$ cat src/rtl/quad_pkg.sv
// Shared definitions for the quadrature decoder: phase encoding,
// direction constants and the Gray-code step helpers.
package quad_pkg;

  // Phase states named by the filtered {A,B} level they represent.
  typedef enum logic [1:0] {
    P00 = 2'b00,
    P01 = 2'b01,
    P11 = 2'b11,
    P10 = 2'b10
  } phase_t;

  localparam logic DIR_UP = 1'b1;
  localparam logic DIR_DN = 1'b0;

  // Successor of a phase in the up sequence P00->P01->P11->P10->P00.
  function automatic phase_t next_up(input phase_t ph);
    phase_t nxt;
    case (ph)
      P00:     nxt = P01;
      P01:     nxt = P11;
      P11:     nxt = P10;
      default: nxt = P00;
    endcase
    return nxt;
  endfunction

  // Successor of a phase in the down sequence (inverse of next_up).
  function automatic phase_t next_dn(input phase_t ph);
    phase_t nxt;
    case (ph)
      P00:     nxt = P10;
      P10:     nxt = P11;
      P11:     nxt = P01;
      default: nxt = P00;
    endcase
    return nxt;
  endfunction

endpackage

$ cat src/rtl/quad_decoder_if.sv
// Encoder-side bundle: raw phases and enable in, count commands and
// position out. The decoder is the slave; the driver of the pins is master.
interface quad_decoder_if #(
  parameter int CNT_W = 4
);
  logic             a;
  logic             b;
  logic             en;
  logic             step;
  logic             u_d;
  logic             err;
  logic [CNT_W-1:0] pos;

  modport master (
    output a, b, en,
    input  step, u_d, err, pos
  );

  modport slave (
    input  a, b, en,
    output step, u_d, err, pos
  );
endinterface

$ cat src/rtl/quad_filt.sv
// One encoder channel: multi-flop synchroniser followed by a glitch filter
// that only accepts a new level after it has been stable for FILT samples.
module quad_filt #(
  parameter int SYNC_STAGES = 2,
  parameter int FILT        = 3
) (
  input  logic clk,
  input  logic rst,     // asynchronous, active-low
  input  logic din,     // raw asynchronous pin
  input  logic load,    // force level from the synchroniser output
  input  logic run,     // filter active (after priming)
  output logic synced,  // synchroniser output
  output logic level    // filtered level
);

  localparam int CW = $clog2(FILT + 1);

  logic [SYNC_STAGES-1:0] sync_reg;
  logic [CW-1:0]          cnt_reg;
  logic                   level_reg;

  // Shift the raw pin through the synchroniser chain.
  always_ff @(posedge clk or negedge rst) begin
    if (!rst) sync_reg <= '0;
    else      sync_reg <= {sync_reg[SYNC_STAGES-2:0], din};
  end

  assign synced = sync_reg[SYNC_STAGES-1];

  // Count consecutive samples that disagree with the filtered level; accept on the FILT-th.
  always_ff @(posedge clk or negedge rst) begin
    if (!rst) begin
      cnt_reg   <= '0;
      level_reg <= 1'b0;
    end else if (load) begin
      cnt_reg   <= '0;
      level_reg <= synced;
    end else if (run && (synced != level_reg)) begin
      if (cnt_reg == CW'(FILT - 1)) begin
        cnt_reg   <= '0;
        level_reg <= synced;
      end else begin
        cnt_reg <= cnt_reg + CW'(1);
      end
    end else begin
      cnt_reg <= '0;
    end
  end

  assign level = level_reg;

endmodule

$ cat src/rtl/quad_decoder.sv
// Quadrature decoder: filters the A/B phases, tracks the Gray-code phase and
// issues one-cycle step/err pulses plus a wrap-around position count.
module quad_decoder
  import quad_pkg::*;
#(
  parameter int CNT_W       = 4,
  parameter int SYNC_STAGES = 2,
  parameter int FILT        = 3
) (
  input  logic           clk,
  input  logic           rst,   // asynchronous, active-low
  quad_decoder_if.slave  bus
);

  localparam int PW = $clog2(SYNC_STAGES + 1);

  logic          sync_a, sync_b;
  logic          filt_a, filt_b;
  logic          load;
  logic          primed_reg;
  logic [PW-1:0] prime_cnt_reg;

  phase_t           state_reg, state_next;
  phase_t           cur_in;
  logic             step_reg, step_next;
  logic             err_reg, err_next;
  logic             u_d_reg, u_d_next;
  logic [CNT_W-1:0] pos_reg, pos_next;

  quad_filt #(.SYNC_STAGES(SYNC_STAGES), .FILT(FILT)) u_filt_a (
    .clk    (clk),
    .rst    (rst),
    .din    (bus.a),
    .load   (load),
    .run    (primed_reg),
    .synced (sync_a),
    .level  (filt_a)
  );

  quad_filt #(.SYNC_STAGES(SYNC_STAGES), .FILT(FILT)) u_filt_b (
    .clk    (clk),
    .rst    (rst),
    .din    (bus.b),
    .load   (load),
    .run    (primed_reg),
    .synced (sync_b),
    .level  (filt_b)
  );

  // The synchroniser is full of valid samples once SYNC_STAGES edges have passed.
  assign load   = !primed_reg && (prime_cnt_reg == PW'(SYNC_STAGES));
  assign cur_in = phase_t'({filt_a, filt_b});

  // Wait for the synchronisers to fill after reset, then mark the decoder primed.
  always_ff @(posedge clk or negedge rst) begin
    if (!rst) begin
      prime_cnt_reg <= '0;
      primed_reg    <= 1'b0;
    end else if (!primed_reg) begin
      if (load) primed_reg    <= 1'b1;
      else      prime_cnt_reg <= prime_cnt_reg + PW'(1);
    end
  end

  // Phase state and registered outputs.
  always_ff @(posedge clk or negedge rst) begin
    if (!rst) begin
      state_reg <= P00;
      step_reg  <= 1'b0;
      err_reg   <= 1'b0;
      u_d_reg   <= DIR_UP;
      pos_reg   <= '0;
    end else begin
      state_reg <= state_next;
      step_reg  <= step_next;
      err_reg   <= err_next;
      u_d_reg   <= u_d_next;
      pos_reg   <= pos_next;
    end
  end

  // Classify each filtered phase change as up, down or illegal.
  always_comb begin
    state_next = state_reg;
    step_next  = 1'b0;
    err_next   = 1'b0;
    u_d_next   = u_d_reg;
    pos_next   = pos_reg;
    if (load) begin
      // Adopt the current pin levels as the reference phase without counting.
      state_next = phase_t'({sync_a, sync_b});
    end else if (primed_reg && (cur_in != state_reg)) begin
      state_next = cur_in;
      if (cur_in == next_up(state_reg)) begin
        if (bus.en) begin
          step_next = 1'b1;
          u_d_next  = DIR_UP;
          pos_next  = pos_reg + CNT_W'(1);
        end
      end else if (cur_in == next_dn(state_reg)) begin
        if (bus.en) begin
          step_next = 1'b1;
          u_d_next  = DIR_DN;
          pos_next  = pos_reg - CNT_W'(1);
        end
      end else begin
        // Both phases moved together: direction is unknowable.
        err_next = 1'b1;
      end
    end
  end

  assign bus.step = step_reg;
  assign bus.err  = err_reg;
  assign bus.u_d  = u_d_reg;
  assign bus.pos  = pos_reg;

endmodule

$ cat src/flat_wrapper.sv
// flat-port wrapper written by rule: the top's interface ports become plain ports
module quad_decoder_flat import quad_pkg::*;
#(
  parameter int CNT_W       = 4,
  parameter int SYNC_STAGES = 2,
  parameter int FILT        = 3
)
  (clk, rst, bus_a, bus_b, bus_en, bus_step, bus_u_d, bus_err, bus_pos);
  quad_decoder_if #(.CNT_W(CNT_W)) bus_i ();
  input  logic clk;
  input  logic rst;
  input wire logic [$bits(bus_i.a)-1:0] bus_a;
  input wire logic [$bits(bus_i.b)-1:0] bus_b;
  input wire logic [$bits(bus_i.en)-1:0] bus_en;
  output wire logic [$bits(bus_i.step)-1:0] bus_step;
  output wire logic [$bits(bus_i.u_d)-1:0] bus_u_d;
  output wire logic [$bits(bus_i.err)-1:0] bus_err;
  output wire logic [$bits(bus_i.pos)-1:0] bus_pos;
  assign bus_i.a = bus_a;
  assign bus_i.b = bus_b;
  assign bus_i.en = bus_en;
  assign bus_step = bus_i.step;
  assign bus_u_d = bus_i.u_d;
  assign bus_err = bus_i.err;
  assign bus_pos = bus_i.pos;
  quad_decoder #(.CNT_W(CNT_W), .SYNC_STAGES(SYNC_STAGES), .FILT(FILT)) u_core (.clk(clk), .rst(rst), .bus(bus_i));
endmodule
$ cat config.mk
export PLATFORM = ihp-sg13g2
export DESIGN_NAME = quad_decoder_flat
export DESIGN_NICKNAME = d
export VERILOG_FILES = /design/src/rtl/quad_pkg.sv /design/src/rtl/quad_decoder_if.sv /design/src/rtl/quad_filt.sv /design/src/rtl/quad_decoder.sv /design/src/flat_wrapper.sv
export SDC_FILE = /design/constraint.sdc
export NUM_CORES = 1
export LEC_CHECK = 0
export ABC_CLOCK_PERIOD_IN_PS = 1130
export BUFFER_PORTS_ARGS = -buffer_cell sg13g2_buf_2
export CAP_MARGIN = 20
export CELL_PAD_IN_SITES_DETAIL_PLACEMENT = 0
export CELL_PAD_IN_SITES_GLOBAL_PLACEMENT = 1
export CORE_UTILIZATION = 42
export DETAILED_ROUTE_END_ITERATION = 12
export PLACE_DENSITY_LB_ADDON = 0.1
export SETUP_SLACK_MARGIN = 0.15
export SLEW_MARGIN = 20
export SYNTH_ARGS = -nofsm -noshare
export SYNTH_HDL_FRONTEND = slang
export SYNTH_SLANG_ARGS = --single-unit
$ cat constraint.sdc
create_clock -name clk -period 1.13 [get_ports clk]
set_clock_uncertainty 0.15 [all_clocks]
set_input_delay 0.113 -clock clk [delete_from_list [all_inputs] [get_ports clk]]
set_output_delay 0.113 -clock clk [all_outputs]
set_load 0.02 [all_outputs]
$ cat ihp-sg13g2_excerpts/config.mk
# From ihp-sg13g2/config.mk (excerpt)
# A value set with ?= is a default, which the design's own settings replace.
export DONT_USE_CELLS += \
sg13g2_lgcp_1 \
sg13g2_sighold \
sg13g2_slgcp_1 \
sg13g2_dfrbp_2
export MIN_ROUTING_LAYER    ?= Metal2
export MAX_ROUTING_LAYER    ?= Metal5
$ cat ihp-sg13g2_excerpts/tech.lef
# From ihp-sg13g2/lef/sg13g2_tech.lef (excerpt)
LAYER Metal1
  TYPE ROUTING ;
  DIRECTION HORIZONTAL ;
  PITCH 0.42 ;
  WIDTH 0.16 ;
END Metal1
LAYER Metal2
  TYPE ROUTING ;
  DIRECTION VERTICAL ;
  PITCH 0.48 ;
  WIDTH 0.20 ;
END Metal2
LAYER Metal3
  TYPE ROUTING ;
  DIRECTION HORIZONTAL ;
  PITCH 0.42 ;
  WIDTH 0.20 ;
END Metal3
LAYER Metal4
  TYPE ROUTING ;
  DIRECTION VERTICAL ;
  PITCH 0.48 ;
  WIDTH 0.20 ;
END Metal4
LAYER Metal5
  TYPE ROUTING ;
  DIRECTION HORIZONTAL ;
  PITCH 0.42 ;
  WIDTH 0.20 ;
END Metal5
# From ihp-sg13g2/lef/sg13g2_stdcell.lef (excerpt)
SITE CoreSite
  CLASS CORE ;
  SIZE 0.48 BY 3.78 ;
END CoreSite
$ cat ihp-sg13g2_excerpts/setRC.tcl
# From ihp-sg13g2/setRC.tcl (excerpt)
# Resistance in kohm and capacitance in pF, per um of wire. Final timing uses extracted values instead.
set_layer_rc -layer Metal2 -resistance 2.53519E-03 -capacitance 1.69121E-04
set_layer_rc -layer Metal3 -resistance 1.54329E-03 -capacitance 1.82832E-04
set_layer_rc -layer Metal4 -resistance 6.31424E-04 -capacitance 1.66454E-04
set_layer_rc -layer Metal5 -resistance 6.84051E-04 -capacitance 8.57431E-05
set_wire_rc -signal -resistance 2.07259E-03 -capacitance 1.73072E-04
set_wire_rc -clock -resistance 2.48603E-03 -capacitance 1.44812E-04
$ cat ihp-sg13g2_excerpts/cells.lib
/* Parts of the Liberty data used for synthesis and timing (excerpt, values as in the source). It
   holds, for a selection of cell families, the type with the most instances after synthesis of the
   first run. It also covers part of the worst setup path after synthesis of the first run. Delay
   tables are given for some arcs of that path, cut to the rows and columns near its slews and
   loads. Of an arc's conditions, only those that set its delay on the path are kept. Everything
   else is left out. */
/* ihp-sg13g2/lib/sg13g2_stdcell_typ_1p20V_25C.lib */
library (sg13g2_stdcell_typ_1p20V_25C) {
  delay_model : table_lookup;
  capacitive_load_unit (1,pf);
  leakage_power_unit : "1pW";
  time_unit : "1ns";
  voltage_unit : "1V";
  input_threshold_pct_fall : 50;
  input_threshold_pct_rise : 50;
  nom_temperature : 25;
  nom_voltage : 1.2;
  output_threshold_pct_fall : 50;
  output_threshold_pct_rise : 50;
  slew_lower_threshold_pct_fall : 20;
  slew_lower_threshold_pct_rise : 20;
  slew_upper_threshold_pct_fall : 80;
  slew_upper_threshold_pct_rise : 80;
  operating_conditions (sg13g2_stdcell_typ_1p20V_25C) {
    process : 1;
    temperature : 25;
    voltage : 1.2;
  }
  lu_table_template (TIMING_DELAY_7x7ds1) {
    variable_1 : input_net_transition;
    variable_2 : total_output_net_capacitance;
  }
  cell (sg13g2_a221oi_1) {
    area : 14.5152;
    pin (Y) {
      direction : "output";
      function : "!((A1*A2)+(B1*B2)+C1)";
      timing () {
        related_pin : "B1";
        timing_sense : negative_unate;
        timing_type : combinational;
        when : "(A1 * !A2 * B2 * !C1)";
        cell_rise (TIMING_DELAY_7x7ds1) {
          index_1 ("0.0186, 0.0966");
          index_2 ("0.001, 0.0234");
          values ( \
            "0.0954356, 0.296232", \
            "0.122105, 0.32595" \
          );
        }
      }
    }
    pin (A1) {
      direction : "input";
      capacitance : 0.00296655;
      rise_capacitance : 0.00294125;
      fall_capacitance : 0.00299185;
    }
    pin (A2) {
      direction : "input";
      capacitance : 0.00300247;
      rise_capacitance : 0.00305076;
      fall_capacitance : 0.00295419;
    }
    pin (B1) {
      direction : "input";
      capacitance : 0.00292453;
      rise_capacitance : 0.00291621;
      fall_capacitance : 0.00293285;
    }
    pin (B2) {
      direction : "input";
      capacitance : 0.00302059;
      rise_capacitance : 0.00308525;
      fall_capacitance : 0.00295594;
    }
    pin (C1) {
      direction : "input";
      capacitance : 0.0028559;
      rise_capacitance : 0.00293337;
      fall_capacitance : 0.00277843;
    }
  }
  cell (sg13g2_buf_8) {
    area : 23.5872;
    pin (X) {
      direction : "output";
      function : "A";
      timing () {
        related_pin : "A";
        timing_sense : positive_unate;
        timing_type : combinational;
        cell_rise (TIMING_DELAY_7x7ds1) {
          index_1 ("0.0186, 0.0966, 0.174");
          index_2 ("0.001, 0.1872, 0.312");
          values ( \
            "0.0558704, 0.128711, 0.172578", \
            "0.0936785, 0.167695, 0.211413", \
            "0.118276, 0.194256, 0.23788" \
          );
        }
      }
    }
    pin (A) {
      direction : "input";
      capacitance : 0.00856578;
      rise_capacitance : 0.00870885;
      fall_capacitance : 0.00842272;
    }
  }
  cell (sg13g2_dfrbpq_1) {
    area : 48.9888;
    cell_leakage_power : 510.516;
    pin (Q) {
      direction : "output";
      function : "IQ";
      timing () {
        related_pin : "CLK";
        timing_sense : non_unate;
        timing_type : rising_edge;
        cell_rise (TIMING_DELAY_7x7ds1) {
          index_1 ("0.0186, 0.0966");
          index_2 ("0.001, 0.0234, 0.039");
          values ( \
            "0.156312, 0.221556, 0.264872", \
            "0.193883, 0.259702, 0.303134" \
          );
        }
      }
    }
    pin (CLK) {
      direction : "input";
      capacitance : 0.00276968;
      rise_capacitance : 0.00296935;
      fall_capacitance : 0.00253673;
    }
    pin (D) {
      direction : "input";
      capacitance : 0.00141962;
      rise_capacitance : 0.00140953;
      fall_capacitance : 0.00142972;
    }
    pin (RESET_B) {
      direction : "input";
      capacitance : 0.00508666;
      rise_capacitance : 0.00509659;
      fall_capacitance : 0.00507838;
    }
    ff (IQ,IQN) {
      clear : "RESET_B'";
      clocked_on : "CLK";
      next_state : "D";
    }
  }
  cell (sg13g2_nand4_1) {
    area : 10.8864;
    pin (Y) {
      direction : "output";
      function : "!(A*B*C*D)";
      timing () {
        related_pin : "C";
        timing_sense : negative_unate;
        timing_type : combinational;
        cell_fall (TIMING_DELAY_7x7ds1) {
          index_1 ("0.0966, 0.174");
          index_2 ("0.001, 0.0234");
          values ( \
            "0.10484, 0.287102", \
            "0.122763, 0.31317" \
          );
        }
      }
    }
    pin (A) {
      direction : "input";
      capacitance : 0.00287103;
      rise_capacitance : 0.00290247;
      fall_capacitance : 0.00283958;
    }
    pin (B) {
      direction : "input";
      capacitance : 0.00301034;
      rise_capacitance : 0.00310698;
      fall_capacitance : 0.00291369;
    }
    pin (C) {
      direction : "input";
      capacitance : 0.00302907;
      rise_capacitance : 0.00313842;
      fall_capacitance : 0.00291972;
    }
    pin (D) {
      direction : "input";
      capacitance : 0.00299934;
      rise_capacitance : 0.00312127;
      fall_capacitance : 0.00287742;
    }
  }
  cell (sg13g2_o21ai_1) {
    area : 9.072;
    cell_leakage_power : 126.64;
    pin (Y) {
      direction : "output";
      function : "!((A1+A2)*B1)";
    }
    pin (A1) {
      direction : "input";
      capacitance : 0.00337155;
      rise_capacitance : 0.00346418;
      fall_capacitance : 0.00327892;
    }
    pin (A2) {
      direction : "input";
      capacitance : 0.0033406;
      rise_capacitance : 0.00352754;
      fall_capacitance : 0.00315366;
    }
    pin (B1) {
      direction : "input";
      capacitance : 0.00320963;
      rise_capacitance : 0.00329962;
      fall_capacitance : 0.00311964;
    }
  }
  cell (sg13g2_xnor2_1) {
    area : 14.5152;
    cell_leakage_power : 194.767;
    pin (Y) {
      direction : "output";
      function : "!(A^B)";
    }
    pin (A) {
      direction : "input";
      capacitance : 0.00562179;
      rise_capacitance : 0.00565498;
      fall_capacitance : 0.0055886;
    }
    pin (B) {
      direction : "input";
      capacitance : 0.00508831;
      rise_capacitance : 0.00510961;
      fall_capacitance : 0.00506701;
    }
  }
  cell (sg13g2_xor2_1) {
    area : 14.5152;
    pin (X) {
      direction : "output";
      function : "(A^B)";
      timing () {
        related_pin : "A";
        timing_sense : positive_unate;
        timing_type : combinational;
        when : "!B";
        cell_rise (TIMING_DELAY_7x7ds1) {
          index_1 ("0.0186, 0.0966");
          index_2 ("0.001, 0.0234");
          values ( \
            "0.0718354, 0.20564", \
            "0.108702, 0.241829" \
          );
        }
      }
      timing () {
        related_pin : "B";
        timing_sense : positive_unate;
        timing_type : combinational;
        when : "!A";
        cell_rise (TIMING_DELAY_7x7ds1) {
          index_1 ("0.0966, 0.174, 0.3294");
          index_2 ("0.001, 0.0234");
          values ( \
            "0.106176, 0.236836", \
            "0.127468, 0.258204", \
            "0.158904, 0.289961" \
          );
        }
      }
    }
    pin (A) {
      direction : "input";
      capacitance : 0.00574527;
      rise_capacitance : 0.00581365;
      fall_capacitance : 0.00567688;
    }
    pin (B) {
      direction : "input";
      capacitance : 0.00513561;
      rise_capacitance : 0.00521677;
      fall_capacitance : 0.00505445;
    }
  }
}
Use of the excerpt's cells after synthesis of the first run
- cells by type (cell ; number ; total area (um^2)):
    dfrbpq_1 ; 22 ; 1077.8
    xnor2_1 ; 9 ; 130.6
    o21ai_1 ; 8 ; 72.6
    xor2_1 ; 5 ; 72.6
    a221oi_1 ; 2 ; 29.0
    buf_8 ; 1 ; 23.6
    nand4_1 ; 1 ; 10.9
    other types (14) ; 40 ; 368.3
    all cells ; 88 ; 1785.4

Cell delays on the worst setup path before layout of the first run
Ideal clock, no wire load.
- path type: flip-flop to flip-flop
- launch clock arrival: 0.0000 ns
- arc by arc (cell ; arc ; edge in and out ; slew at the input (ns) ; load capacitance (pF) ; arc delay (ns) ; arrival at the output (ns)):
    dfrbpq_1 ; CLK -> Q ; rise -> rise ; 0.0000 ; 0.0087 ; 0.1698 ; 0.1698
    buf_8 ; A -> X ; rise -> rise ; 0.0467 ; 0.0281 ; 0.0802 ; 0.2500
    xor2_1 ; A -> X ; rise -> rise ; 0.0287 ; 0.0129 ; 0.1475 ; 0.3975
    nand4_1 ; C -> Y ; rise -> fall ; 0.1337 ; 0.0029 ; 0.1295 ; 0.5270
    a221oi_1 ; B1 -> Y ; fall -> rise ; 0.0885 ; 0.0052 ; 0.1576 ; 0.6846
    xor2_1 ; B -> X ; rise -> rise ; 0.1356 ; 0.0014 ; 0.1193 ; 0.8039
- arrival: 0.8039 ns
- required time: 0.8554 ns
- slack: 0.0515 ns

==> results.rst, run 1 <==
.. list-table::
   :header-rows: 1

   * - Metric
     - Value
   * - Metal4 routed wirelength
     - ~150 microns
   * - Total clock buffers created by CTS
     - 5
   * - Crit path time final
     - 1.21 ns
   * - Area share of the largest cell type after synthesis
     - 0.604
   * - Synthesized area
     - about 1800 sq um
   * - Max Transition Viols Final
     - 0
   * - Design Power
     - 3.07 mW
   * - Sinks on the clock net
     - 22
   * - Reg-to-reg critical path endpoint
     - u_core.bus.pos[3]$_DFFE_PN0P_
   * - Layout fillers
     - between 200 and 250
   * - Vias in the first global route
     - between 700 and 800
   * - Number of antenna violations at the first check in global routing
     - 0
   * - First-pass DRT Iterations
     - 4
   * - Worst slew pin tran
     - 0.186 ns
   * - Status
     - finished with violations
   * - Beginning of the worst register-to-register path
     - u_core.state_reg[1]$_DFFE_PN0P_
   * - Synth area leader
     - sg13g2_dfrbpq_1
   * - Setup TNS
     - -0.201 ns
   * - Worst r2r path cells
     - 5
   * - Register bit total from synthesis
     - 22
   * - Total number of H-tree levels
     - 2
   * - Highest cell delay on the worst timing path
     - about 0.22 ns
   * - GR Overflow Total
     - 0
   * - Horizontal extent of the die
     - 100 microns
   * - All-layer global routing usage
     - 0.0431
   * - Cell class contributing the biggest share of worst-path delay
     - XOR/XNOR gates
   * - Worst hold slack across all endpoints
     - ~0.035 ns
   * - Fraction of final layout cells with drive strength greater than 1
     - 0.261
   * - Final count of negative-setup-slack endpoints
     - 6
   * - Num ports
     - 12
   * - Most used standard cells in the synthesized netlist
     - 22 x sg13g2_dfrbpq_1, 9 x sg13g2_xnor2_1, 8 x sg13g2_o21ai_1, 6 x sg13g2_inv_1
   * - Cell with the most instances on the worst path
     - sg13g2_xor2_1
   * - Max-fanout violation count
     - 0
   * - Clock network latency to the later pin of the worst-skew pair
     - 0.20 ns
   * - Maximum number of pins on one net before global-route repair
     - 9
   * - Part of the cycle the worst path needs
     - 1.07
   * - Metal2 Wirelength
     - about 1.5 mm
   * - Critical path startpoint category
     - flip-flop
   * - Unrepaired setup endpoints after global routing
     - yes
   * - Detailed-route wire length per cell
     - about 21 microns
   * - Category of the most critical setup path
     - flip-flop to flip-flop
   * - IR drop worst, VDD
     - between 15 and 20 mV
   * - Flip-flop count of the largest register after layout
     - 4
   * - Clock tree from TritonCTS
     - built
   * - Number of buffers on the longest clock path
     - 2
   * - Synthesized netlist net count
     - 93
   * - Floorplan core area
     - roughly 3900 sq um
   * - Cell variety after synth
     - 21
   * - Leakage Power
     - around 120 nW
   * - Global-route wire length before repair
     - between 4 and 5 mm
   * - Critical Path Sink Type
     - flip-flop
   * - DRT iter0 DRCs
     - 36
   * - Number of nets in the layout
     - ~140
   * - Most area-consuming cells after synthesis
     - sg13g2_dfrbpq_1 60%, sg13g2_xnor2_1 7.3%, sg13g2_o21ai_1 4.1%, sg13g2_xor2_1 4.1%, sg13g2_nor4_1 2.4%
   * - Area of the die
     - between 10000 and 15000 sq um
   * - Launch instance of the worst min-delay path
     - bus_en
   * - Number of buffer and inverter stages on the critical path
     - 1
   * - Power per unit of standard cell area
     - around 1400 nW/um^2
   * - Number of placed instances, taps included
     - 105
   * - Tightest slew margin relative to the limit
     - 0.926
   * - Path class of the lowest-slack min-delay path
     - input pin to flip-flop
   * - Routed wire length
     - around 2.8 mm
   * - Number of max-cap violations
     - 0
   * - Ant diodes
     - 0
   * - Cells along the critical path
     - xor2_1 > buf_1 > nand4_1 > a221oi_1 > xor2_1
   * - Post-detailed-route DRC marker count
     - 0
   * - Cell Rows
     - 16
   * - Number of vias per cell
     - ~5.6
   * - Launch point of the critical path
     - u_core.state_reg[1]$_DFFE_PN0P_
   * - Hold violation total from the final report
     - 0
   * - Chip Height
     - 100 microns
   * - Top achievable clock speed
     - around 820 MHz
   * - Max Fanout on Critical Path
     - 4
   * - Total length of routed Metal3 wires
     - 1.16 mm
   * - Final worst-path setup slack
     - -0.0845 ns
   * - Violated checks
     - negative setup slack
   * - Cell depth of the worst setup path
     - 5
   * - Mean post-synth cell area
     - approximately 20 sq um
   * - Total number of yosys warnings
     - 1
   * - Tap cell instance count
     - 0
   * - Top-count cell post-synth
     - sg13g2_dfrbpq_1
   * - Slowest stage cell, crit path
     - sg13g2_dfrbpq_2
   * - Number of vias after detailed routing
     - between 700 and 800
   * - Flip-flop cell with the highest count after synthesis
     - sg13g2_dfrbpq_1
   * - GPL Wtd Cong
     - between 0.4 and 0.5
   * - Starting utilization of the core area
     - 0.456
   * - Root buffer cell
     - sg13g2_buf_2
   * - Worst Setup EP
     - u_core.bus.pos[3]$_DFFE_PN0P_
   * - Required time of the critical path
     - between 1 and 1.5 ns
   * - Final cell count without fillers
     - approximately 140
   * - Count of mapped cells out of synthesis
     - 88
   * - Count of antenna-violating nets left after detailed routing
     - 0
   * - DP HPWL
     - ~1.8 mm
   * - Input/output buffers
     - 11
   * - Relative area change from synthesis to final layout
     - 26.3%
   * - Clock transition at the registers of the reported paths
     - approximately 0.07 ns
   * - Post-synthesis sequential area ratio
     - 0.604
   * - WP data arrival
     - between 1 and 1.5 ns
   * - Setup slack of the most critical reg-to-reg path
     - -0.08 ns
repair_timing:
| item | 4_1_cts | 5_1_grt |
|---|---|---|
| setup buffers | 16 | 7 |
| pin swaps | 5 | 6 |
| resized for setup | 5 | 9 |
| hold endpoints to repair | 5 | 0 |
| hold buffers | 3 | 0 |
| endpoints found under the setup margin | 6 | 12 |
worst reg2reg max path: stages, from the launching register on:
cell,delay (ns)
sg13g2_dfrbpq_2,0.22
sg13g2_xor2_1,0.18
sg13g2_buf_1,0.12
sg13g2_nand4_1,0.13
sg13g2_a221oi_1,0.18
sg13g2_xor2_1,0.13
cells in the final DEF, fill, tap and decap left out, drive strengths merged:
cell | Yosys | routed
xor2 | 5 | 5
mux2 | 2 | 2
dfrbpq | 22 | 22
nand2b | 3 | 3
nand4 | 1 | 1
nor4 | 5 | 5
nor2 | 3 | 3
buf | 2 | 47
dlygate4sd3 | 0 | 3
nand3 | 3 | 3
nor3 | 4 | 4
a221oi | 2 | 2
xnor2 | 9 | 9
a21oi | 4 | 4
o21ai | 8 | 8
and2 | 3 | 3
a21o | 1 | 1
inv | 6 | 8
nand2 | 5 | 5
through the flow:
step                       util  setup WS [ns]  cell area, sq um
after CTS                 0.553        0.00461              2170
after detailed placement  0.494        -0.0657              1930
after global placement    0.494        -0.0853              1930
after global routing      0.575         -0.157              2260
final                     0.575        -0.0845              2260
after floorplan               -         0.0524              1790
area by class of cell:
class | instances | area (sq um) | share of cell area
inverter | 6 | 34.5 | 0.0153
sequential | 22 | 1090 | 0.482
multi-input combinational | 58 | 677 | 0.300
clock inverter | 2 | 10.9 | 0.00483
clock buffer | 5 | 45.4 | 0.0201
timing repair buffer | 45 | 401 | 0.178
per-layer routing:
layer / track usage / part of all wire
Metal2: 0.109 / 0.54
Metal3: 0.0663 / 0.41
Metal4: 0.00249 / 0.052
Metal5: 0 / 0
logic make-up (layout without fill, tap and decap cells):
group / Yosys count / in the layout / share of synthesized area
mux: 2 / 2 / 0.0213
simple gates: 27 / 27 / 0.141
flops: 22 / 22 / 0.604
compound gates: 15 / 15 / 0.0843
buf+inv: 8 / 58 / 0.0356
xor+xnor: 14 / 14 / 0.114
power by group:
part | switching [mW] | total, mW | internal [mW]
Sequential | 0.136 | 1.55 | 1.42
Clock | 0.163 | 0.257 | 0.0938
Combinational | 0.617 | 1.26 | 0.641
Total | 0.917 | 3.07 | 2.15
worst min path at each step:
| stage | to | cells past startpoint |
|---|---|---|
| final | u_core.bus.step$_DFF_PN0_ | 3 |
| after global routing | u_core.bus.step$_DFF_PN0_ | 3 |
| after CTS | u_core.bus.step$_DFF_PN0_ | 3 |
| after detailed placement | u_core.u_filt_b.sync_reg[1]$_DFF_PN0_ | 0 |
| after global placement | u_core.u_filt_b.sync_reg[1]$_DFF_PN0_ | 0 |
| after floorplan | u_core.u_filt_a.sync_reg[0]$_DFF_PN0_ | 0 |
(Power assumes the default switching activity.)
==> run 2: changes to the inputs <==
--- a/config.mk
+++ b/config.mk
@@ -5,12 +5,13 @@
 export SDC_FILE = /design/constraint.sdc
 export NUM_CORES = 1
 export LEC_CHECK = 0
+export ABC_AREA = 1
 export ABC_CLOCK_PERIOD_IN_PS = 1130
 export BUFFER_PORTS_ARGS = -buffer_cell sg13g2_buf_2
 export CAP_MARGIN = 20
 export CELL_PAD_IN_SITES_DETAIL_PLACEMENT = 0
 export CELL_PAD_IN_SITES_GLOBAL_PLACEMENT = 1
-export CORE_UTILIZATION = 42
+export CORE_UTILIZATION = 41
 export DETAILED_ROUTE_END_ITERATION = 12
 export PLACE_DENSITY_LB_ADDON = 0.1
 export SETUP_SLACK_MARGIN = 0.15
==> run 2 against run 1 <==
The run still ends with negative setup slack unresolved; synthesized cell count rose by 10%; global-route usage fell by 0.23 points; cell area rose by 1.4%; cell count rose by 9.4%; critical path depth rose by 1; setup slack improved by 0.0076 ns; largest cell class unchanged.
==> results.rst, run 2 <==
.. list-table::
   :header-rows: 1

   * - Metric
     - Value
   * - Area of the die
     - between 10000 and 15000 sq um
   * - Ant diodes
     - 0
   * - First-pass DRT Iterations
     - 3
   * - Starting utilization of the core area
     - 0.447
   * - Number of antenna violations at the first check in global routing
     - 0
   * - Final core utilization
     - 0.580
   * - Unrepaired setup endpoints after global routing
     - yes
   * - Input/output buffers
     - 11
   * - Total number of yosys warnings
     - 1
   * - Top achievable clock speed
     - around 830 MHz
   * - Part of the cycle the worst path needs
     - 1.07
   * - Clock transition at the registers of the reported paths
     - approximately 0.08 ns
   * - Layout fillers
     - 220
   * - Total clock buffers created by CTS
     - 5
   * - Post-synthesis sequential area ratio
     - 0.610
   * - Area occupied by registers
     - 1090 sq um
   * - Status
     - finished with violations
   * - GR Metal2 Demand/Resource
     - 0.0901
   * - Reg-to-reg critical path endpoint
     - u_core.bus.pos[0]$_DFFE_PN0P_
   * - Synth area leader
     - sg13g2_dfrbpq_1
   * - Horizontal extent of the die
     - about 100 microns
   * - Launch instance of the worst min-delay path
     - u_core.u_filt_b.sync_reg[0]$_DFF_PN0_
   * - Number of buffers on the longest clock path
     - 2
   * - Category of the most critical setup path
     - flip-flop to flip-flop
   * - Parity-gate share of the synthesized area counting xor and xnor cells
     - 0.0904
   * - Root buffer cell
     - sg13g2_buf_2
   * - Top-count cell post-synth
     - sg13g2_dfrbpq_1
   * - Dominant combinational cell family by area after synthesis
     - simple AND/OR/NAND/NOR gates
   * - Crit path time final
     - ~1.2 ns
   * - Number of max-cap violations
     - 0
   * - Routed wire length
     - roughly 2.6 mm
   * - Mean post-synth cell area
     - ~18 sq um
   * - All-layer global routing usage
     - 0.0408
   * - Critical Path Sink Type
     - flip-flop
   * - Count of mapped cells out of synthesis
     - between 90 and 100
   * - Fraction of final layout cells with drive strength greater than 1
     - 0.285
   * - Flip-flop cell with the highest count after synthesis
     - sg13g2_dfrbpq_1
   * - Total number of H-tree levels
     - 2
   * - Proportion of synthesized area in mux cells
     - 0.0103
   * - Routing layer with the top usage in global route
     - Metal2
   * - Worst hold slack across all endpoints
     - between 0.05 and 0.06 ns
   * - Post-detailed-route DRC marker count
     - 0
   * - Most frequent cells in the layout
     - 25 x sg13g2_buf_1, 23 x sg13g2_buf_2, 17 x sg13g2_dfrbpq_1
   * - Max Transition Viols Final
     - 0
   * - Most used standard cells in the synthesized netlist
     - 22 x sg13g2_dfrbpq_1, 12 x sg13g2_nand2_1, 11 x sg13g2_inv_1, 9 x sg13g2_a21oi_1, 8 x sg13g2_o21ai_1
   * - Instance area at placement
     - slightly below 2000 sq um
   * - Worst hold path cell count
     - 0
   * - Cell Rows
     - 16
   * - Chip Height
     - between 100 and 150 microns
   * - Beginning of the worst register-to-register path
     - u_core.u_filt_b.level$_DFFE_PN0P_
   * - Relative area change from synthesis to final layout
     - 29.6%
   * - Worst slew pin tran
     - about 0.19 ns
   * - Required time of the critical path
     - roughly 1.1 ns
   * - Number of vias per cell
     - approximately 5.1
   * - Clock network latency to the later pin of the worst-skew pair
     - 0.21 ns
   * - Number of vias after detailed routing
     - 766
   * - Tightest slew margin relative to the limit
     - 0.924
   * - Number of nets in the layout
     - roughly 160
   * - Max-fanout violation count
     - 0
   * - Final worst-path setup slack
     - -0.0770 ns
   * - Max Fanout on Critical Path
     - 5
   * - Metal3 capacity usage during global routing
     - 0.0746
   * - Final count of negative-setup-slack endpoints
     - 7
   * - Register bit total from synthesis
     - 22
   * - Cell variety after synth
     - 16
   * - WP data arrival
     - between 1 and 1.5 ns
   * - Critical path startpoint category
     - flip-flop
   * - Compound-Gate Fraction of Synth Area
     - 0.0956
   * - Clock tree from TritonCTS
     - built
   * - Area taken by multi-input logic gates
     - between 600 and 700 sq um
   * - Synthesized netlist net count
     - 102
   * - DP HPWL
     - 1.81 mm
   * - DRT iter0 DRCs
     - 20
   * - Most area-consuming cells after synthesis
     - sg13g2_dfrbpq_1 61%, sg13g2_xnor2_1 5.8%, sg13g2_nand2_1 4.9%, sg13g2_a21oi_1 4.6%, sg13g2_o21ai_1 4.1%
   * - Synthesized area
     - 1770 sq um
   * - Floorplan core area
     - a little under 4000 sq um
   * - GR Overflow Total
     - 0
   * - Worst Setup EP
     - u_core.bus.pos[0]$_DFFE_PN0P_
   * - Count of antenna-violating nets left after detailed routing
     - 0
   * - Setup slack of the most critical reg-to-reg path
     - -0.08 ns
   * - Path class of the lowest-slack min-delay path
     - flip-flop to flip-flop
   * - Post-route design area
     - 2290 sq um
   * - Sinks on the clock net
     - 22
   * - Detailed-route wire length per cell
     - approximately 17 microns
   * - Area share of and/or/nand/nor cells after synthesis
     - 0.153
   * - Global-route wire length before repair
     - 4.29 mm
   * - Tap cell instance count
     - 0
   * - Violated checks
     - negative setup slack
   * - Vias in the first global route
     - ~750
   * - Flip-flop count of the largest register after layout
     - 4
   * - Metal4 usage
     - 0
   * - Maximum number of pins on one net before global-route repair
     - 9
   * - Commonest non-fill, non-tap cell in the layout
     - sg13g2_buf_1
   * - Worst r2r path cells
     - 6
   * - GPL Wtd Cong
     - about 0.46
   * - Num ports
     - 12
   * - Hold violation total from the final report
     - 0
   * - Area share of the largest cell type after synthesis
     - 0.610
   * - Launch point of the critical path
     - u_core.u_filt_b.level$_DFFE_PN0P_
-- run 2: cell types whose count changed after synthesis, sizes merged, moves of 3 or more --
cell   previous run  this run
and2              3         0
nand2             5        15
nor4              5         0
a21oi             4        10
inv               6        12
nor2              3         7
-- run 2: metrics by stage --
stage | setup TNS (ns) | worst slack (ns) | std cells
CTS | -0.152 | -0.0426 | 141
global placement | -0.0311 | -0.0194 | 121
detailed placement | -0.183 | -0.0788 | 121
global route | -0.959 | -0.158 | 151
finish | -0.358 | -0.0770 | 151
floorplan | 0 | 0.0303 | 97
-- run 2: cell type report --
class	count	area share
sequential	22	0.475
multi-input combinational	63	0.285
clock inverter	2	0.00476
timing repair buffer	46	0.179
clock buffer	6	0.0230
inverter	12	0.0325
-- run 2: worst max-delay path: stages, from the launching register on --
cell and delay, ns:
sg13g2_dfrbpq_2 0.22, sg13g2_xor2_1 0.17, sg13g2_buf_1 0.11, sg13g2_xnor2_1 0.11, sg13g2_nand2_2 0.14, sg13g2_buf_2 0.11, sg13g2_xnor2_1 0.08
-- run 2: worst min-delay path by stage --
stage	slack, ns	endpoint
final	0.05	u_core.u_filt_b.sync_reg[1]$_DFF_PN0_
after global routing	0.06	u_core.bus.u_d$_DFFE_PN1P_
after CTS	0.06	u_core.u_filt_b.sync_reg[1]$_DFF_PN0_
after detailed placement	0.04	u_core.u_filt_b.sync_reg[1]$_DFF_PN0_
after global placement	0.03	u_core.u_filt_a.sync_reg[1]$_DFF_PN0_
after floorplan	-0.005	u_core.u_filt_a.sync_reg[0]$_DFF_PN0_
-- run 2: logic make-up (layout without fill, tap and decap cells) --
kind of cell / Yosys count / in the layout
AND/OR/NAND/NOR: 33 / 33
flip-flops: 22 / 22
AO/OA/AOI/OAI: 18 / 18
buffers and inverters: 12 / 66
XOR/XNOR: 11 / 11
multiplexers: 1 / 1
-- run 2: repair_timing --
action,in CTS,in global routing
cloned,0,0
pin swaps,7,8
gates resized for setup,2,17
endpoints found under the hold margin,5,0
hold buffers,3,0
setup buffers,9,10
endpoints found under the setup margin,11,18
-- run 2: layer usage --
metal   vias to the layer above  wire (microns)
Metal1                      433               -
Metal2                      329            1370
Metal3                        4            1240
Metal4                        0              15
Metal5                        -               0
Power of run 2 is not shown: default switching activity piles up to over one toggle a cycle in this logic, so the estimate is an artifact.
==> run 3: changes to the inputs <==
--- a/config.mk
+++ b/config.mk
@@ -9,13 +9,14 @@
 export ABC_CLOCK_PERIOD_IN_PS = 1130
 export BUFFER_PORTS_ARGS = -buffer_cell sg13g2_buf_2
 export CAP_MARGIN = 20
-export CELL_PAD_IN_SITES_DETAIL_PLACEMENT = 0
-export CELL_PAD_IN_SITES_GLOBAL_PLACEMENT = 1
-export CORE_UTILIZATION = 41
+export CELL_PAD_IN_SITES_DETAIL_PLACEMENT = 1
+export CELL_PAD_IN_SITES_GLOBAL_PLACEMENT = 2
+export CORE_UTILIZATION = 34
 export DETAILED_ROUTE_END_ITERATION = 12
 export PLACE_DENSITY_LB_ADDON = 0.1
 export SETUP_SLACK_MARGIN = 0.15
 export SLEW_MARGIN = 20
 export SYNTH_ARGS = -nofsm -noshare
 export SYNTH_HDL_FRONTEND = slang
+export SYNTH_HIERARCHICAL = 1
 export SYNTH_SLANG_ARGS = --single-unit
==> run 3 against run 2 <==
The run still ends with negative setup slack unresolved; non-clock buffer count is 9 higher; count of clock-buffer cells in the layout stayed put; global-route usage is essentially flat; register-to-register slack about the same; hold slack worse by 0.0099 ns; core utilization shrank 8.7 points; critical path depth up 3; sequential share of layout area down 5.3 points; wire length up 31%; critical path type unchanged; highest routed layer unchanged.
==> results.rst, run 3 <==
.. list-table::
   :header-rows: 1

   * - Metric
     - Value
   * - Max Fanout on Critical Path
     - 6
   * - Violated checks
     - negative setup slack
   * - Commonest non-fill, non-tap cell in the layout
     - sg13g2_buf_1
   * - Setup slack of the most critical reg-to-reg path
     - -0.09 ns
   * - Flip-flop count of the largest register after layout
     - 4
   * - All-layer global routing usage
     - 0.0405
   * - Count of antenna-violating nets left after detailed routing
     - 0
   * - Total number of H-tree levels
     - 2
   * - Instance area at placement
     - about 2100 sq um
   * - Part of the cycle the worst path needs
     - 1.08
   * - Setup TNS
     - -0.390 ns
   * - Post-synthesis sequential area ratio
     - 0.585
   * - Cell class contributing the biggest share of worst-path delay
     - buffers and inverters
   * - Most area-consuming cells after synthesis
     - sg13g2_dfrbpq_1 58%, sg13g2_nand2_1 7.5%, sg13g2_xnor2_1 6.3%, sg13g2_nand3_1 5.9%, sg13g2_inv_1 3.8%
   * - Num ports
     - 12
   * - Total clock buffers created by CTS
     - 5
   * - Number of antenna violations at the first check in global routing
     - 0
   * - Count of mapped cells out of synthesis
     - roughly 110
   * - Tightest slew margin relative to the limit
     - 0.915
   * - Ant diodes
     - 0
   * - First-pass DRT Iterations
     - 4
   * - Number of buffers on the longest clock path
     - 2
   * - Worst slew pin tran
     - 0.213 ns
   * - Routed wire length
     - 3.44 mm
   * - Required time of the critical path
     - approximately 1.1 ns
   * - Final core utilization
     - 0.492
   * - Power per unit of standard cell area
     - between 1000 and 1500 nW/um^2
   * - Area of the die
     - 11800 sq um
   * - Total number of yosys warnings
     - 6
   * - Global-route wire length before repair
     - ~5.3 mm
   * - Highest cell delay on the worst timing path
     - roughly 0.20 ns
   * - Fraction of final layout cells with drive strength greater than 1
     - 0.316
   * - Critical Path Sink Type
     - flip-flop
   * - Number of nets in the layout
     - roughly 180
   * - Clock tree from TritonCTS
     - built
   * - Detailed-route wire length per cell
     - just over 20 microns
   * - Slowest stage cell, crit path
     - sg13g2_dfrbpq_2
   * - Tap cell instance count
     - 0
   * - Hold violation total from the final report
     - 0
   * - Leakage Power
     - about 170 nW
   * - Launch instance of the worst min-delay path
     - bus_en
   * - Maximum number of pins on one net before global-route repair
     - 9
   * - Unrepaired setup endpoints after global routing
     - yes
   * - Root buffer cell
     - sg13g2_buf_4
   * - DRT iter0 DRCs
     - 31
   * - Register bit total from synthesis
     - 22
   * - Mean post-synth cell area
     - 17.1 sq um
   * - Top-count cell post-synth
     - sg13g2_dfrbpq_1
   * - Post-route design area
     - ~2600 sq um
   * - Worst r2r path cells
     - 9
   * - Starting utilization of the core area
     - 0.352
   * - Final cell count without fillers
     - approximately 170
   * - Category of the most critical setup path
     - flip-flop to flip-flop
   * - Critical path startpoint category
     - flip-flop
   * - Clock network latency to the later pin of the worst-skew pair
     - between 0.15 and 0.2 ns
   * - Clock transition at the registers of the reported paths
     - ~0.04 ns
   * - Max-fanout violation count
     - 0
   * - Synthesized netlist net count
     - ~110
   * - Cell Rows
     - 19
   * - Most frequent cells in the layout
     - 32 x sg13g2_buf_1, 16 x sg13g2_buf_2, 16 x sg13g2_dfrbpq_1
   * - Floorplan core area
     - 5240 sq um
   * - Beginning of the worst register-to-register path
     - u_core/u_filt_a/level$_DFFE_PN0P_
   * - Status
     - finished with violations
   * - Number of buffer and inverter stages on the critical path
     - 4
   * - Top achievable clock speed
     - 821 MHz
   * - Path class of the lowest-slack min-delay path
     - input pin to flip-flop
   * - Cells along the critical path
     - xnor2_1 > buf_1 > xor2_1 > inv_2 > nand3_1 > buf_8 > inv_8 > nand3_1 > nand2_1
   * - IR drop worst, VDD
     - ~8 mV
   * - Flip-flop cell with the highest count after synthesis
     - sg13g2_dfrbpq_1
   * - Area share of the largest cell type after synthesis
     - 0.585
   * - Chip Height
     - 109 microns
   * - Vias in the first global route
     - between 900 and 1000
   * - DP HPWL
     - 2.39 mm
   * - Relative area change from synthesis to final layout
     - 39.9%
   * - Most used standard cells in the synthesized netlist
     - 22 x sg13g2_dfrbpq_1, 19 x sg13g2_nand2_1, 13 x sg13g2_inv_1, 12 x sg13g2_nand3_1, 8 x sg13g2_xnor2_1
   * - Number of vias per cell
     - 5.24
   * - Sinks on the clock net
     - 22
   * - Layout fillers
     - 368
   * - Synth area leader
     - sg13g2_dfrbpq_1
   * - Cell with the most instances on the worst path
     - sg13g2_nand3_1
   * - Hold-critical path endpoint
     - u_core/bus.step$_DFF_PN0_
   * - GR Overflow Total
     - 0
   * - Max Transition Viols Final
     - 0
   * - Horizontal extent of the die
     - ~110 microns
   * - Post-detailed-route DRC marker count
     - 0
   * - Worst hold path cell count
     - 4
   * - WP data arrival
     - 1.14 ns
   * - Number of vias after detailed routing
     - 896
   * - Synthesized area
     - about 1800 sq um
   * - Crit path time final
     - ~1.2 ns
   * - GPL Wtd Cong
     - between 0.4 and 0.5
   * - Final count of negative-setup-slack endpoints
     - 6
   * - Number of placed instances, taps included
     - 136
   * - Final worst-path setup slack
     - -0.0876 ns
   * - Cell variety after synth
     - 19
   * - Reg-to-reg critical path endpoint
     - u_core/bus.pos[3]$_DFFE_PN0P_
   * - Number of max-cap violations
     - 0
   * - Input/output buffers
     - 11
## run 3: layout make-up
cell class	count	area [sq um]	area share
repair buffers	55	559	0.217
clock inverters	2	10.9	0.00422
inverters	16	120	0.0464
flip-flops and latches	22	1090	0.422
clock buffers	6	79.8	0.0310
multi-input cells	70	720	0.279
## run 3: worst max-delay path by stage
| stage | start | to | cells past startpoint |
|---|---|---|---|
| after detailed placement | u_core/state_reg[1]$_DFFE_PN0P_ | u_core/bus.pos[2]$_DFFE_PN0P_ | 7 |
| final | u_core/u_filt_a/level$_DFFE_PN0P_ | u_core/bus.pos[3]$_DFFE_PN0P_ | 9 |
| after global placement | u_core/state_reg[1]$_DFFE_PN0P_ | u_core/bus.pos[2]$_DFFE_PN0P_ | 7 |
| after floorplan | u_core/u_filt_b/level$_DFFE_PN0P_ | u_core/bus.pos[3]$_DFFE_PN0P_ | 7 |
| after CTS | u_core/u_filt_b/level$_DFFE_PN0P_ | u_core/bus.pos[2]$_DFFE_PN0P_ | 6 |
| after global routing | u_core/u_filt_b/level$_DFFE_PN0P_ | u_core/bus.pos[2]$_DFFE_PN0P_ | 8 |
## run 3: timing repair
item | 4_1_cts | 5_1_grt
hold buffers | 3 | 0
endpoints found under the setup margin | 10 | 15
endpoints found under the hold margin | 4 | 0
gates resized for setup | 10 | 24
pin swaps | 5 | 10
setup buffers | 10 | 14
## run 3: power by group
group          total [mW]  switching [mW]  internal (mW)
Combinational        1.75           0.876          0.869
Sequential           1.55           0.115           1.44
Clock               0.353           0.175          0.178
Total                3.65            1.17           2.49
## run 3: layer usage
layer / vias to the layer above / GRT usage / routed length, microns
Metal5: - / 0 / 0
Metal4: 0 / 0 / 36
Metal3: 9 / 0.0635 / 1430
Metal2: 405 / 0.104 / 1980
Metal1: 482 / - / -
## run 3: worst register-to-register path, stage delays in order (launching register included)
cell	delay (ns)
sg13g2_dfrbpq_2	0.20
sg13g2_xnor2_1	0.16
sg13g2_buf_1	0.13
sg13g2_xor2_1	0.08
sg13g2_inv_2	0.04
sg13g2_nand3_1	0.11
sg13g2_buf_8	0.12
sg13g2_inv_8	0.03
sg13g2_nand3_1	0.07
sg13g2_nand2_1	0.04
## run 3: logic make-up after synthesis
family / Yosys count / synth area share
AO/OA/AOI/OAI: 11 / 0.0600
AND/OR/NAND/NOR: 48 / 0.217
buffers and inverters: 16 / 0.0522
flip-flops: 22 / 0.585
XOR/XNOR: 11 / 0.0866
## run 3: through the flow
step           hold slack [ns]  power (mW)  setup slack (ns)
6_report                0.0449        3.65           -0.0876
5_1_grt                 0.0359        3.91            -0.152
4_1_cts                 0.0352        3.44           -0.0635
3_5_place_dp            0.0382        2.89           -0.0690
3_3_place_gp            0.0356        2.85           -0.0226
2_1_floorplan         -0.00477        2.38           -0.0244
